[src/rtl/ahb_arb_pkg.sv]
// Shared AHB arbiter types: transfer/burst encodings, arbiter states and burst length decode.
package ahb_arb_pkg;

  typedef enum logic [1:0] {
    IDLE   = 2'd0,
    BUSY   = 2'd1,
    NONSEQ = 2'd2,
    SEQ    = 2'd3
  } htrans_e;

  typedef enum logic [2:0] {
    SINGLE = 3'd0,
    INCR   = 3'd1,
    WRAP4  = 3'd2,
    INCR4  = 3'd3,
    WRAP8  = 3'd4,
    INCR8  = 3'd5,
    WRAP16 = 3'd6,
    INCR16 = 3'd7
  } hburst_e;

  typedef enum logic [1:0] {
    ARB_OWN   = 2'd0,
    ARB_BURST = 2'd1,
    ARB_LOCK  = 2'd2
  } arb_state_e;

  localparam int BEAT_CNT_W = 4;

  // Undefined-length INCR and SINGLE count as one beat: they never freeze the grant.
  function automatic logic [4:0] burst_beats(hburst_e b);
    case (b)
      WRAP4, INCR4:   burst_beats = 5'd4;
      WRAP8, INCR8:   burst_beats = 5'd8;
      WRAP16, INCR16: burst_beats = 5'd16;
      default:        burst_beats = 5'd1;
    endcase
  endfunction

endpackage

[src/rtl/ahb_bus_arbiter_if.sv]
// Arbiter-facing AHB bus signals; "master" is the fabric side, "slave" is the arbiter side.
interface ahb_bus_arbiter_if #(
  parameter int NUM_MASTERS = 4,
  parameter int MID_W       = $clog2(NUM_MASTERS)
);
  logic [NUM_MASTERS-1:0] HBUSREQ;
  logic [NUM_MASTERS-1:0] HLOCK;
  logic [1:0]             HTRANS;
  logic [2:0]             HBURST;
  logic                   HREADY;
  logic [NUM_MASTERS-1:0] HGRANT;
  logic [MID_W-1:0]       HMASTER;
  logic [MID_W-1:0]       HMASTER_D;
  logic                   HMASTLOCK;

  modport master (
    output HBUSREQ, HLOCK, HTRANS, HBURST, HREADY,
    input  HGRANT, HMASTER, HMASTER_D, HMASTLOCK
  );

  modport slave (
    input  HBUSREQ, HLOCK, HTRANS, HBURST, HREADY,
    output HGRANT, HMASTER, HMASTER_D, HMASTLOCK
  );
endinterface

[src/rtl/ahb_rr_picker.sv]
// Combinational next-owner selector: round-robin after last_owner, or fixed priority
// (lowest index first) when AHB_ARB_FIXED_PRIO_EN is defined. Falls back to DEFAULT_MASTER.
module ahb_rr_picker #(
  parameter int NUM_MASTERS    = 4,
  parameter int DEFAULT_MASTER = 0,
  parameter int MID_W          = $clog2(NUM_MASTERS)
) (
  input  logic [NUM_MASTERS-1:0] req,
`ifndef AHB_ARB_FIXED_PRIO_EN
  input  logic [MID_W-1:0]       last_owner,
`endif
  output logic [NUM_MASTERS-1:0] grant
);
  localparam logic [NUM_MASTERS-1:0] DEFAULT_GRANT = NUM_MASTERS'(1) << DEFAULT_MASTER;

`ifdef AHB_ARB_FIXED_PRIO_EN
  always_comb begin
    grant = DEFAULT_GRANT;
    for (int i = NUM_MASTERS - 1; i >= 0; i--)
      if (req[i]) grant = NUM_MASTERS'(1) << i;
  end
`else
  logic [NUM_MASTERS-1:0] req_rot;
  logic [MID_W-1:0]       cand_idx [NUM_MASTERS];

  // Slot gi holds master (last_owner + 1 + gi) mod N; the owner itself sits in the last slot.
  generate
    for (genvar gi = 0; gi < NUM_MASTERS; gi++) begin : g_rot
      logic [MID_W:0] sum;
      assign sum = {1'b0, last_owner} + (MID_W+1)'(gi + 1);
      assign cand_idx[gi] = (sum >= (MID_W+1)'(NUM_MASTERS)) ?
                            MID_W'(sum - (MID_W+1)'(NUM_MASTERS)) : MID_W'(sum);
      assign req_rot[gi] = req[cand_idx[gi]];
    end
  endgenerate

  always_comb begin
    grant = DEFAULT_GRANT;
    for (int k = NUM_MASTERS - 1; k >= 0; k--)
      if (req_rot[k]) grant = NUM_MASTERS'(1) << cand_idx[k];
  end
`endif
endmodule

[src/rtl/ahb_bus_arbiter.sv]
// Multi-master AHB arbiter with lock and fixed-burst ownership holding.
// Define AHB_ARB_FIXED_PRIO_EN to replace round-robin with fixed lowest-index priority.
module ahb_bus_arbiter
  import ahb_arb_pkg::*;
#(
  parameter int NUM_MASTERS    = 4,
  parameter int DEFAULT_MASTER = 0,
  parameter int MID_W          = $clog2(NUM_MASTERS)
) (
  input logic              HCLK,
  input logic              HRESET,
  ahb_bus_arbiter_if.slave bus
);
  localparam logic [NUM_MASTERS-1:0] DEFAULT_GRANT = NUM_MASTERS'(1) << DEFAULT_MASTER;
  localparam logic [MID_W-1:0]       DEFAULT_MID   = MID_W'(DEFAULT_MASTER);

  function automatic logic [MID_W-1:0] onehot_idx(logic [NUM_MASTERS-1:0] oh);
    onehot_idx = '0;
    for (int i = 0; i < NUM_MASTERS; i++)
      if (oh[i]) onehot_idx = MID_W'(i);
  endfunction

  logic [NUM_MASTERS-1:0] grant_reg;
  logic [MID_W-1:0]       hmaster_reg;
  logic [MID_W-1:0]       hmaster_d_reg;
  logic                   hmastlock_reg;
  logic [BEAT_CNT_W-1:0]  beat_cnt_reg;
  arb_state_e             state_reg;
`ifndef AHB_ARB_FIXED_PRIO_EN
  logic [MID_W-1:0]       rr_ptr_reg;
`endif

  htrans_e                trans;
  hburst_e                burst;
  logic [MID_W-1:0]       owner;
  logic                   fixed_burst;
  logic                   lock_req;
  logic                   final_seq;
  logic                   legal_point;
  logic [NUM_MASTERS-1:0] pick_grant;

  assign trans       = htrans_e'(bus.HTRANS);
  assign burst       = hburst_e'(bus.HBURST);
  assign owner       = onehot_idx(grant_reg);
  assign fixed_burst = burst_beats(burst) != 5'd1;
  assign lock_req    = bus.HLOCK[owner] & bus.HBUSREQ[owner];
  // A counter of 1 on an accepted SEQ means this is the last beat of the fixed burst.
  assign final_seq   = (state_reg == ARB_BURST) && (trans == SEQ) && (beat_cnt_reg == BEAT_CNT_W'(1));
  assign legal_point = !lock_req &&
                       (final_seq ||
                        ((state_reg == ARB_OWN) &&
                         ((trans == IDLE) ||
                          ((trans == NONSEQ) && (burst == SINGLE)) ||
                          ((burst == INCR) && !bus.HBUSREQ[owner]))));

  ahb_rr_picker #(
    .NUM_MASTERS   (NUM_MASTERS),
    .DEFAULT_MASTER(DEFAULT_MASTER),
    .MID_W         (MID_W)
  ) u_picker (
    .req       (bus.HBUSREQ),
`ifndef AHB_ARB_FIXED_PRIO_EN
    .last_owner(rr_ptr_reg),
`endif
    .grant     (pick_grant)
  );

  always_ff @(posedge HCLK) begin
    if (HRESET) begin
      grant_reg     <= DEFAULT_GRANT;
      hmaster_reg   <= DEFAULT_MID;
      hmaster_d_reg <= DEFAULT_MID;
      hmastlock_reg <= 1'b0;
      beat_cnt_reg  <= '0;
      state_reg     <= ARB_OWN;
`ifndef AHB_ARB_FIXED_PRIO_EN
      rr_ptr_reg    <= DEFAULT_MID;
`endif
    end else if (bus.HREADY) begin
      hmaster_reg   <= owner;
      hmaster_d_reg <= hmaster_reg;
      hmastlock_reg <= bus.HLOCK[owner];

      if (trans == NONSEQ)
        beat_cnt_reg <= BEAT_CNT_W'(burst_beats(burst) - 5'd1);
      else if ((trans == SEQ) && (beat_cnt_reg != '0))
        beat_cnt_reg <= beat_cnt_reg - BEAT_CNT_W'(1);

      case (state_reg)
        ARB_OWN, ARB_BURST: begin
          if (lock_req)
            state_reg <= ARB_LOCK;
          else if (trans == NONSEQ)
            state_reg <= fixed_burst ? ARB_BURST : ARB_OWN;
          else if (final_seq)
            state_reg <= ARB_OWN;
        end
        ARB_LOCK: begin
          // Lock may only be released between transfers, never inside a burst.
          if (!bus.HLOCK[owner] && (trans != SEQ) && (trans != BUSY))
            state_reg <= ((trans == NONSEQ) && fixed_burst) ? ARB_BURST : ARB_OWN;
        end
        default: state_reg <= ARB_OWN;
      endcase

      if (legal_point) begin
        grant_reg  <= pick_grant;
`ifndef AHB_ARB_FIXED_PRIO_EN
        rr_ptr_reg <= onehot_idx(pick_grant);
`endif
      end
    end
  end

  assign bus.HGRANT    = grant_reg;
  assign bus.HMASTER   = hmaster_reg;
  assign bus.HMASTER_D = hmaster_d_reg;
  assign bus.HMASTLOCK = hmastlock_reg;
endmodule

[src/flat_wrapper.sv]
// flat-port wrapper written by rule: the top's interface ports become plain ports
module ahb_bus_arbiter_flat import ahb_arb_pkg::*;
#(
  parameter int NUM_MASTERS    = 4,
  parameter int DEFAULT_MASTER = 0,
  parameter int MID_W          = $clog2(NUM_MASTERS)
)
  (HCLK, HRESET, bus_HBUSREQ, bus_HLOCK, bus_HTRANS, bus_HBURST, bus_HREADY, bus_HGRANT, bus_HMASTER, bus_HMASTER_D, bus_HMASTLOCK);
  ahb_bus_arbiter_if #(.NUM_MASTERS(NUM_MASTERS), .MID_W(MID_W)) bus_i ();
  input logic HCLK;
  input logic HRESET;
  input wire logic [$bits(bus_i.HBUSREQ)-1:0] bus_HBUSREQ;
  input wire logic [$bits(bus_i.HLOCK)-1:0] bus_HLOCK;
  input wire logic [$bits(bus_i.HTRANS)-1:0] bus_HTRANS;
  input wire logic [$bits(bus_i.HBURST)-1:0] bus_HBURST;
  input wire logic [$bits(bus_i.HREADY)-1:0] bus_HREADY;
  output wire logic [$bits(bus_i.HGRANT)-1:0] bus_HGRANT;
  output wire logic [$bits(bus_i.HMASTER)-1:0] bus_HMASTER;
  output wire logic [$bits(bus_i.HMASTER_D)-1:0] bus_HMASTER_D;
  output wire logic [$bits(bus_i.HMASTLOCK)-1:0] bus_HMASTLOCK;
  assign bus_i.HBUSREQ = bus_HBUSREQ;
  assign bus_i.HLOCK = bus_HLOCK;
  assign bus_i.HTRANS = bus_HTRANS;
  assign bus_i.HBURST = bus_HBURST;
  assign bus_i.HREADY = bus_HREADY;
  assign bus_HGRANT = bus_i.HGRANT;
  assign bus_HMASTER = bus_i.HMASTER;
  assign bus_HMASTER_D = bus_i.HMASTER_D;
  assign bus_HMASTLOCK = bus_i.HMASTLOCK;
  ahb_bus_arbiter #(.NUM_MASTERS(NUM_MASTERS), .DEFAULT_MASTER(DEFAULT_MASTER), .MID_W(MID_W)) u_core (.HCLK(HCLK), .HRESET(HRESET), .bus(bus_i));
endmodule
[config.mk]
export PLATFORM = ihp-sg13g2
export DESIGN_NAME = ahb_bus_arbiter_flat
export DESIGN_NICKNAME = d
export VERILOG_FILES = /design/src/rtl/ahb_arb_pkg.sv /design/src/rtl/ahb_bus_arbiter_if.sv /design/src/rtl/ahb_rr_picker.sv /design/src/rtl/ahb_bus_arbiter.sv /design/src/flat_wrapper.sv
export SDC_FILE = /design/constraint.sdc
export NUM_CORES = 1
export LEC_CHECK = 0
export BUFFER_PORTS_ARGS = -buffer_cell sg13g2_buf_2
export CAP_MARGIN = 20
export CORE_AREA = 18 18 81 84
export DETAILED_ROUTE_END_ITERATION = 8
export DIE_AREA = 0 0 99 102
export PLACE_DENSITY = 0.76
export SLEW_MARGIN = 20
export SYNTH_ARGS = -nofsm -noshare
export SYNTH_HDL_FRONTEND = slang
export SYNTH_SLANG_ARGS = --single-unit
[constraint.sdc]
create_clock -name HCLK -period 1.6 [get_ports HCLK]
set_input_delay 0 -clock HCLK [delete_from_list [all_inputs] [get_ports HCLK]]
set_output_delay 0 -clock HCLK [all_outputs]
set_load 0.05 [all_outputs]
==> impl_metrics.tcl, run 1 <==
set metrics [dict create \
    outcome "finished clean" \
    ir_drop_mv 1.82 \
    synth_area_sq_um 2060 \
    cp_cell_sequence "mux2_2 > nor3_2 > nor2_1 > a221oi_1 > buf_1 > mux2_1" \
    drt_iter0_drc 75 \
    stdcell_count 194 \
    postSynthAreaPerCell_sq_um 14.3 \
    wl_metal3_mm 1.56 \
    whs_ps 18.6 \
    reg2reg_to "u_core.bus.HGRANT[3]$_SDFFE_PP0P_" \
    synth.top_cell.area_share_pct 40.4 \
    cts_buffers 5 \
    r2r_slack_ps 300 \
    ant_nets 0 \
    maxCapViolCount 0 \
    die_x_um 99 \
    top_layer_used "Metal4" \
    final_util_pct 61.4 \
    insertion_delay_ps 190 \
    drive_above_1_share_pct 17.0 \
    die_y_um 102 \
    cp_slowest_cell "dfrbpq_1" \
    crit_path_end "u_core.bus.HGRANT[3]$_SDFFE_PP0P_" \
    grt.total_usage_pct 5.84 \
    place.gp.congestion 0.537 \
    ys_types 26 \
    start_util_pct 51.4 \
    synthToLayoutAreaGrowth_pct 19.6 \
    nets 209 \
    min_period_over_period_pct 81.3 \
    synth-main-ff-cell "dfrbpq_1" \
    worst_ep_required_time_ps 1680 \
    cts-root-buf "buf_2" \
    antenna_found_initial 0 \
    setup_ws_ps 300 \
    wirelength_metal2_mm 2.19 \
    max_slew_margin_pct 88.0 \
    via_count 1081 \
    critPathCaptureType "flop" \
    synth_seq_cells 17 \
    fin_crit_ps 1300 \
    cts-htree-levels 2 \
    worstRegToRegCells 6 \
    worstSetupStartpoint "u_core.bus.HGRANT[1]$_SDFFE_PP0P_" \
    drv_fanout 0 \
    finalMaxSlewViolations 0 \
    grt_pass1_vias 1092 \
    fillCellCount 238 \
    crit_arrival_ps 1380 \
    wl_metal4_um 89 \
    yosysSeqAreaShare_pct 40.4 \
    critical_path_class "reg -> reg" \
    dp_hpwl_mm 3.05 \
    rows 17 \
    post-cts-setup-buffer-count 0 \
    power_per_cell_area_nw_per_um2 374 \
    dr.pass1.iters 4 \
    drc 0 \
    hold_viol 0 \
    synthCells 144 \
    yosysWarnings 1 \
    nWellTaps 0 \
    fin_skew_ps 5.48 \
    cts_resized 0 \
    gr-total-overflow 0 \
    setup_viol 0 \
    synth.area.top_cells "dfrbpq_1 40%, mux2_1 7.9%, a21oi_1 7.5%" \
    fmax_mhz 769 \
    clk_pin_slew_ps 50 \
    power.leakage_nw 102 \
    cts.path.max_buffers 2 \
    worstMarginPinSlew_ps 300 \
    multiInputGateArea_sq_um 1140 \
    totalWireLength_mm 3.84 \
    viasPerCell 5.57 \
    rsz0062_at_grt "no" \
    slowest_delay_ps 240 \
    synth_common_cells "17 x a21oi_1, 17 x dfrbpq_1, 16 x nor2_1, 16 x o21ai_1, 11 x nand2_1" \
    core_sq_um 4010 \
    path_max_fanout 6 \
    r2r-start "u_core.bus.HGRANT[1]$_SDFFE_PP0P_" \
    clkSinkCount 17 \
    wire_per_inst_um 19.8 \
    hp-class "in -> reg" \
    ctsHoldBuffers 0 \
    setup_tns_ps 0 \
    io_buffers 24 \
    grt_max_degree 9 \
    cts_tree "done" \
    diodes 0 \
    placedCellCount 186 \
    final-seq-area_sq_um 833 \
    synth_top_cell_by_area "dfrbpq_1" \
    die-area_sq_um 10100 \
    cp-start-kind "flop" \
    pre_cts_slack_ps 306 \
    io_pins 25 \
    grt_pass1_wl_mm 6.53 \
]
cell usage in the layout (no fill, tap or decap), types with 2 or more instances in the layout:
| cell type | instances |
|---|---|
| a21oi_1 | 17 |
| a221oi_1 | 2 |
| a22oi_1 | 2 |
| and2_1 | 4 |
| and4_1 | 2 |
| buf_1 | 6 |
| buf_2 | 29 |
| dfrbpq_1 | 17 |
| inv_1 | 10 |
| mux2_1 | 9 |
| nand2_1 | 11 |
| nand2b_1 | 5 |
| nor2_1 | 16 |
| nor2b_1 | 6 |
| nor3_1 | 8 |
| nor3_2 | 2 |
| nor4_1 | 2 |
| o21ai_1 | 16 |
| or2_1 | 7 |
| tiehi | 17 |
per-layer routing:
| layer | GRT usage, % | vias up |
|---|---|---|
| Metal1 | - | 594 |
| Metal2 | 16.2 | 464 |
| Metal3 | 8.03 | 23 |
| Metal4 | 0 | 0 |
| Metal5 | 0 | - |
layout make-up:
type / count / share of cell area [%]
Sequential cell: 17 / 33.8
Inverter: 7 / 1.55
Tie cell: 17 / 5.01
Clock buffer: 5 / 1.84
Multi-Input combinational cell: 115 / 46.5
Timing Repair Buffer: 30 / 10.6
Clock inverter: 3 / 0.663
how the worst min path moves through the flow:
stage / startpoint / end / slack [ps] / cells after the start
3_5_place_dp: bus_HREADY / u_core.bus.HMASTER_D[0]$_SDFFE_PP0P_ / 220 / 3
6_report: bus_HREADY / u_core.bus.HMASTER_D[1]$_SDFFE_PP0P_ / 20 / 3
5_1_grt: bus_HREADY / u_core.bus.HMASTER_D[1]$_SDFFE_PP0P_ / 8 / 3
3_3_place_gp: bus_HREADY / u_core.bus.HMASTER_D[0]$_SDFFE_PP0P_ / 210 / 3
4_1_cts: bus_HREADY / u_core.bus.HMASTER_D[1]$_SDFFE_PP0P_ / 20 / 3
2_1_floorplan: bus_HTRANS[1] / u_core.beat_cnt_reg[3]$_SDFFE_PP0P_ / 120 / 2
where the power goes:
group,switching [mW],total (mW),internal (mW)
sequential,0.0125,0.609,0.596
clock,0.0994,0.167,0.0677
combinational,0.0841,0.145,0.0604
total,0.196,0.920,0.724
logic make-up after synthesis:
| group | synth area share, % |
|---|---|
| AND/OR/NAND/NOR | 29.7 |
| AO/OA/AOI/OAI | 17.0 |
| flip-flops | 40.4 |
| buffers and inverters | 3.61 |
| multiplexers | 8.90 |
| other | 0.352 |
stage by stage:
stage	power (mW)	cell area [sq um]
3_3_place_gp	0.757	2400
3_5_place_dp	0.761	2400
6_report	0.920	2460
4_1_cts	0.923	2460
5_1_grt	0.966	2460
2_1_floorplan	0.717	2180
critical path, delay by kind of cell (launching register included):
family                 cells  cell delay, ps
AOI/OAI and AO/OA          1             130
buffers and inverters      1             200
and+or+nand+nor            2             200
muxes                      2             410
DFF                        1             240
No activity file was read; power rests on OpenSTA's default activity.
==> run 2: changes to the inputs <==
--- a/config.mk
+++ b/config.mk
@@ -7,9 +7,8 @@
 export LEC_CHECK = 0
 export BUFFER_PORTS_ARGS = -buffer_cell sg13g2_buf_2
 export CAP_MARGIN = 20
-export CORE_AREA = 18 18 81 84
+export CORE_UTILIZATION = 50
 export DETAILED_ROUTE_END_ITERATION = 8
-export DIE_AREA = 0 0 99 102
 export PLACE_DENSITY = 0.76
 export SLEW_MARGIN = 20
 export SYNTH_ARGS = -nofsm -noshare
==> constraint.sdc (replaced) <==
create_clock -name HCLK -period 1.05 [get_ports HCLK]
set_input_delay 0 -clock HCLK [delete_from_list [all_inputs] [get_ports HCLK]]
set_output_delay 0 -clock HCLK [all_outputs]
set_load 0.05 [all_outputs]
==> impl_metrics.tcl, run 2 (synthesis gave the netlist of run 1 again) <==
set metrics [dict create \
    crit_arrival_ps 1230 \
    final_common_cell "buf_2" \
    synthToLayoutAreaGrowth_pct 29.1 \
    grt_pass1_vias 1203 \
    worst_ep_required_time_ps 1120 \
    path_max_fanout 6 \
    place.gp.congestion 0.508 \
    wirelength_metal2_mm 2.24 \
    finalMaxSlewViolations 0 \
    rsz0062_at_grt "yes" \
    nWellTaps 0 \
    drc 0 \
    outcome "finished with violations" \
    start_util_pct 53.3 \
    via_count 1199 \
    nets 229 \
    maxCapViolCount 0 \
    io_pins 25 \
    setup_ws_ps -110 \
    clkSinkCount 17 \
    worstRegToRegCells 6 \
    stdcell_count 214 \
    power.leakage_nw 87.3 \
    hp-class "in -> reg" \
    drt_iter0_drc 68 \
    critical_path_class "reg -> reg" \
    grt.total_usage_pct 6.40 \
    insertion_delay_ps 190 \
    most-common-layout-cells "31 x buf_2, 23 x buf_1, 17 x tiehi" \
    dr.pass1.iters 4 \
    drv_fanout 0 \
    max_slew_margin_pct 92.0 \
    dp_hpwl_mm 3.40 \
    worstMarginPinSlew_ps 201 \
    cts_tree "done" \
    die_y_um 99.2 \
    die_x_um 99.2 \
    cts-htree-levels 2 \
    core_sq_um 3860 \
    antenna_found_initial 0 \
    die-area_sq_um 9840 \
    cts_buffers 5 \
    fin_crit_ps 1160 \
    hold_depth 3 \
    io_buffers 24 \
    viasPerCell 5.60 \
    ctsHoldBuffers 0 \
    violations "negative setup slack" \
    grt_pass1_wl_mm 6.77 \
    gr-total-overflow 0 \
    cts-root-buf "buf_2" \
    pre_cts_slack_ps -117 \
    grt_max_degree 9 \
    cp-start-kind "flop" \
    critPathCaptureType "flop" \
    final_cell_area_sq_um 2660 \
    wl_metal4_um 189 \
    ir_drop_mv 4.27 \
    totalWireLength_mm 4.23 \
    ant_nets 0 \
    wl_metal3_mm 1.78 \
    fmax_mhz 862 \
    setup_viol 6 \
    power_per_cell_area_nw_per_um2 539 \
    drive_above_1_share_pct 20.1 \
    hold_viol 0 \
    clk_pin_slew_ps 60 \
    cts.path.max_buffers 2 \
    rows 16 \
    min_period_over_period_pct 110 \
    fin_skew_ps 6.97 \
    dpl_cell_area_sq_um 2530 \
    placedCellCount 203 \
    wire_per_inst_um 19.7 \
    diodes 0 \
]
run 2: cell count changes in the layout (fill, tap and decap cells not counted), sizes merged:
cell	previous run	this run
buf	35	55
run 2: metrics by stage:
step | hold WS (ps) | power [mW] | util [%] | TNS [ps]
finish | 44.7 | 1.43 | 68.8 | -602
global route | 38.0 | 1.49 | 68.8 | -1070
CTS | 42.5 | 1.43 | 67.8 | -721
detailed placement | 249 | 1.18 | 65.6 | -680
global placement | 248 | 1.17 | 65.6 | -475
floorplan | 116 | 1.09 | - | -953
run 2: final timing paths:
check	start	slack, ps	end
max	u_core.bus.HGRANT[1]$_SDFFE_PP0P_	-110	u_core.bus.HGRANT[1]$_SDFFE_PP0P_
min	bus_HREADY	40	u_core.beat_cnt_reg[3]$_SDFFE_PP0P_
max reg2reg	u_core.bus.HGRANT[1]$_SDFFE_PP0P_	-110	u_core.bus.HGRANT[1]$_SDFFE_PP0P_
min reg2reg	u_core.bus.HMASTER_D[0]$_SDFFE_PP0P_	310	u_core.bus.HMASTER_D[0]$_SDFFE_PP0P_
run 2: layout make-up:
class                   instances  area (sq um)
fillers                       204          1200
multi-input cells             115          1180
flip-flops and latches         17           838
repair buffers                 50           417
tie cells                      17           123
clock buffers                   5          45.4
inverters                       7          38.1
clock inverters                 3          16.3
run 2: critical path: stages (launching register included):
cell and delay (ps):
dfrbpq_2 210, mux2_1 170, nor3_2 100, o21ai_1 90
a221oi_1 150, buf_4 160, mux2_1 170
run 2: power breakdown:
part | switching, mW | internal, mW
combinational | 0.145 | 0.109
sequential | 0.0159 | 0.910
clock | 0.150 | 0.103
total | 0.311 | 1.12
run 2: layer usage:
| metal | global-route usage (%) | vias up | part of all wire [%] |
|---|---|---|---|
| Metal4 | 0.661 | 6 | 4.5 |
| Metal2 | 16.5 | 520 | 53 |
| Metal3 | 9.39 | 38 | 42 |
| Metal5 | 0 | - | 0.33 |
| Metal1 | - | 635 | - |
run 2: what timing repair did:
| item | CTS | global route |
|---|---|---|
| gates resized for setup | 3 | 3 |
| setup buffers | 0 | 4 |
| pin swaps | 3 | 5 |
| endpoints found under the setup margin | 10 | 12 |
==> run 3: changes to the inputs <==
--- a/config.mk
+++ b/config.mk
@@ -5,9 +5,10 @@
 export SDC_FILE = /design/constraint.sdc
 export NUM_CORES = 1
 export LEC_CHECK = 0
+export ABC_AREA = 1
 export BUFFER_PORTS_ARGS = -buffer_cell sg13g2_buf_2
 export CAP_MARGIN = 20
-export CORE_UTILIZATION = 50
+export CORE_UTILIZATION = 51
 export DETAILED_ROUTE_END_ITERATION = 8
 export PLACE_DENSITY = 0.76
 export SLEW_MARGIN = 20
==> impl_metrics.tcl, run 3 <==
set metrics [dict create \
    wire_per_inst_um 17.8 \
    postSynthAreaPerCell_sq_um 12.5 \
    whs_ps 63.6 \
    drv_fanout 0 \
    cp_cell_sequence "buf_2 > xnor2_1 > buf_1 > buf_1 > o21ai_1 > nor2b_1 > o21ai_1 > nand2_1 > nand2_2 > a21oi_1" \
    synth-main-ff-cell "dfrbpq_1" \
    cts.path.max_buffers 2 \
    synth.top_cell.area_share_pct 35.4 \
    yosysWarnings 1 \
    antenna_found_initial 0 \
    clkSinkCount 17 \
    path_max_fanout 5 \
    hold_viol 0 \
    worstMarginPinSlew_ps 213 \
    dr.pass1.iters 4 \
    slowest_delay_ps 240 \
    drc 0 \
    cts_tree "done" \
    max_slew_margin_pct 91.5 \
    final_common_cell "buf_1" \
    fin_crit_ps 1190 \
    power.leakage_nw 94.5 \
    crit_arrival_ps 1260 \
    ant_nets 0 \
    core_sq_um 4320 \
    die_x_um 103 \
    setup_ws_ps -137 \
    fin_skew_ps 16.1 \
    clk_pin_slew_ps 70 \
    synth.area.top_cells "dfrbpq_1 35%, nand2_1 9.0%, a21oi_1 8.9%" \
    synthToLayoutAreaGrowth_pct 32.3 \
    grt_pass1_vias 1411 \
    synth_area_sq_um 2350 \
    drt_iter0_drc 88 \
    gr-total-overflow 0 \
    cts-htree-levels 2 \
    most-common-layout-cells "35 x buf_1, 32 x buf_2, 27 x inv_1" \
    synth_top_cell_by_area "dfrbpq_1" \
    finalMaxSlewViolations 0 \
    die-area_sq_um 10600 \
    ys_types 26 \
    ir_drop_mv 9.29 \
    dp_hpwl_mm 3.92 \
    setup_viol 8 \
    rows 17 \
    totalWireLength_mm 4.91 \
    synth_common_cells "29 x nand2_1, 24 x inv_1, 23 x a21oi_1, 21 x o21ai_1, 17 x dfrbpq_1" \
    critical_path_class "reg -> reg" \
    fmax_mhz 842 \
    yosysMostFrequentCell "nand2_1" \
    maxCapViolCount 0 \
    die_y_um 103 \
    viasPerCell 5.25 \
    power_per_cell_area_nw_per_um2 516 \
    min_period_over_period_pct 113 \
    worst_ep_required_time_ps 1130 \
    start_util_pct 54.5 \
    yosysSeqAreaShare_pct 35.4 \
    final_util_pct 72.0 \
    critPathCaptureType "flop" \
    outcome "finished with violations" \
    grt_max_degree 9 \
    hp-class "in -> reg" \
    insertion_delay_ps 190 \
    synth_seq_cells 17 \
    drive_above_1_share_pct 28.7 \
    place.gp.congestion 0.471 \
    setup_tns_ps -790 \
    synthCells 188 \
    cts_buffers 5 \
    grt_pass1_wl_mm 8.07 \
    rsz0062_at_grt "yes" \
    diodes 0 \
    violations "negative setup slack" \
    grt.total_usage_pct 6.74 \
    via_count 1445 \
    cp_slowest_cell "dfrbpq_2" \
    io_pins 25 \
    io_buffers 24 \
    cp-start-kind "flop" \
    nets 290 \
    cts-root-buf "buf_2" \
    nWellTaps 0 \
]
run 3: final timing paths:
path,slack [ps],cells past startpoint,start,end
min,60,3,bus_HBURST[1],u_core.beat_cnt_reg[3]$_SDFFE_PP0P_
min reg2reg,310,2,u_core.bus.HMASTER[0]$_SDFFE_PP0P_,u_core.bus.HMASTER_D[0]$_SDFFE_PP0P_
max,-140,10,u_core.rr_ptr_reg[0]$_SDFFE_PP0P_,u_core.rr_ptr_reg[0]$_SDFFE_PP0P_
max reg2reg,-140,10,u_core.rr_ptr_reg[0]$_SDFFE_PP0P_,u_core.rr_ptr_reg[0]$_SDFFE_PP0P_
run 3: metal layers:
metal	routed length [um]	GRT usage, %
Metal2	2700	18.5
Metal3	2000	9.69
Metal4	206	0
Metal5	0	0
run 3: logic make-up after synthesis:
logic type	count (synthesis)	synth area share, %
AO/OA/AOI/OAI	49	19.6
AND/OR/NAND/NOR	83	30.9
flip-flops	17	35.4
buffers and inverters	33	10.6
other	1	0.309
XOR/XNOR	5	3.09
run 3: critical path: cells and delay by family (launching register included):
family	cells	cell delay, ps
buf+inv	3	290
flops	1	240
compound gates	3	200
simple gates	3	190
xor+xnor	1	150
run 3: layout make-up:
| type | instances | area [sq um] |
|---|---|---|
| multi-input combinational | 137 | 1310 |
| timing repair buffer | 67 | 602 |
| inverter | 29 | 171 |
| sequential | 17 | 842 |
| tie | 17 | 123 |
| clock inverter | 3 | 16.3 |
| clock buffer | 5 | 45.4 |
| fill | 214 | 1210 |
run 3: metrics by stage:
stage                     worst slack [ps]  total power, mW  instance area [sq um]  std cells
after CTS                            -94.3             1.59                   3040        272
after global routing                  -229             1.68                   3110        275
after global placement               -58.4             1.30                   2860        253
after detailed placement             -83.1             1.31                   2860        253
final                                 -137             1.60                   3110        275
after floorplan                      -47.9             1.20                   2480        204
run 3: what timing repair did:
action                     CTS  global route
resized for setup            7            10
hold buffers                 1             1
pin swaps                   24            18
setup endpoints to repair    8            13
setup buffers               12             4
hold endpoints to repair     1             1
cloned                       0             0
run 3: power breakdown:
part           switching [mW]  internal (mW)
Combinational           0.234          0.165
Clock                   0.159          0.103
Sequential             0.0217          0.920
Total                   0.415           1.19
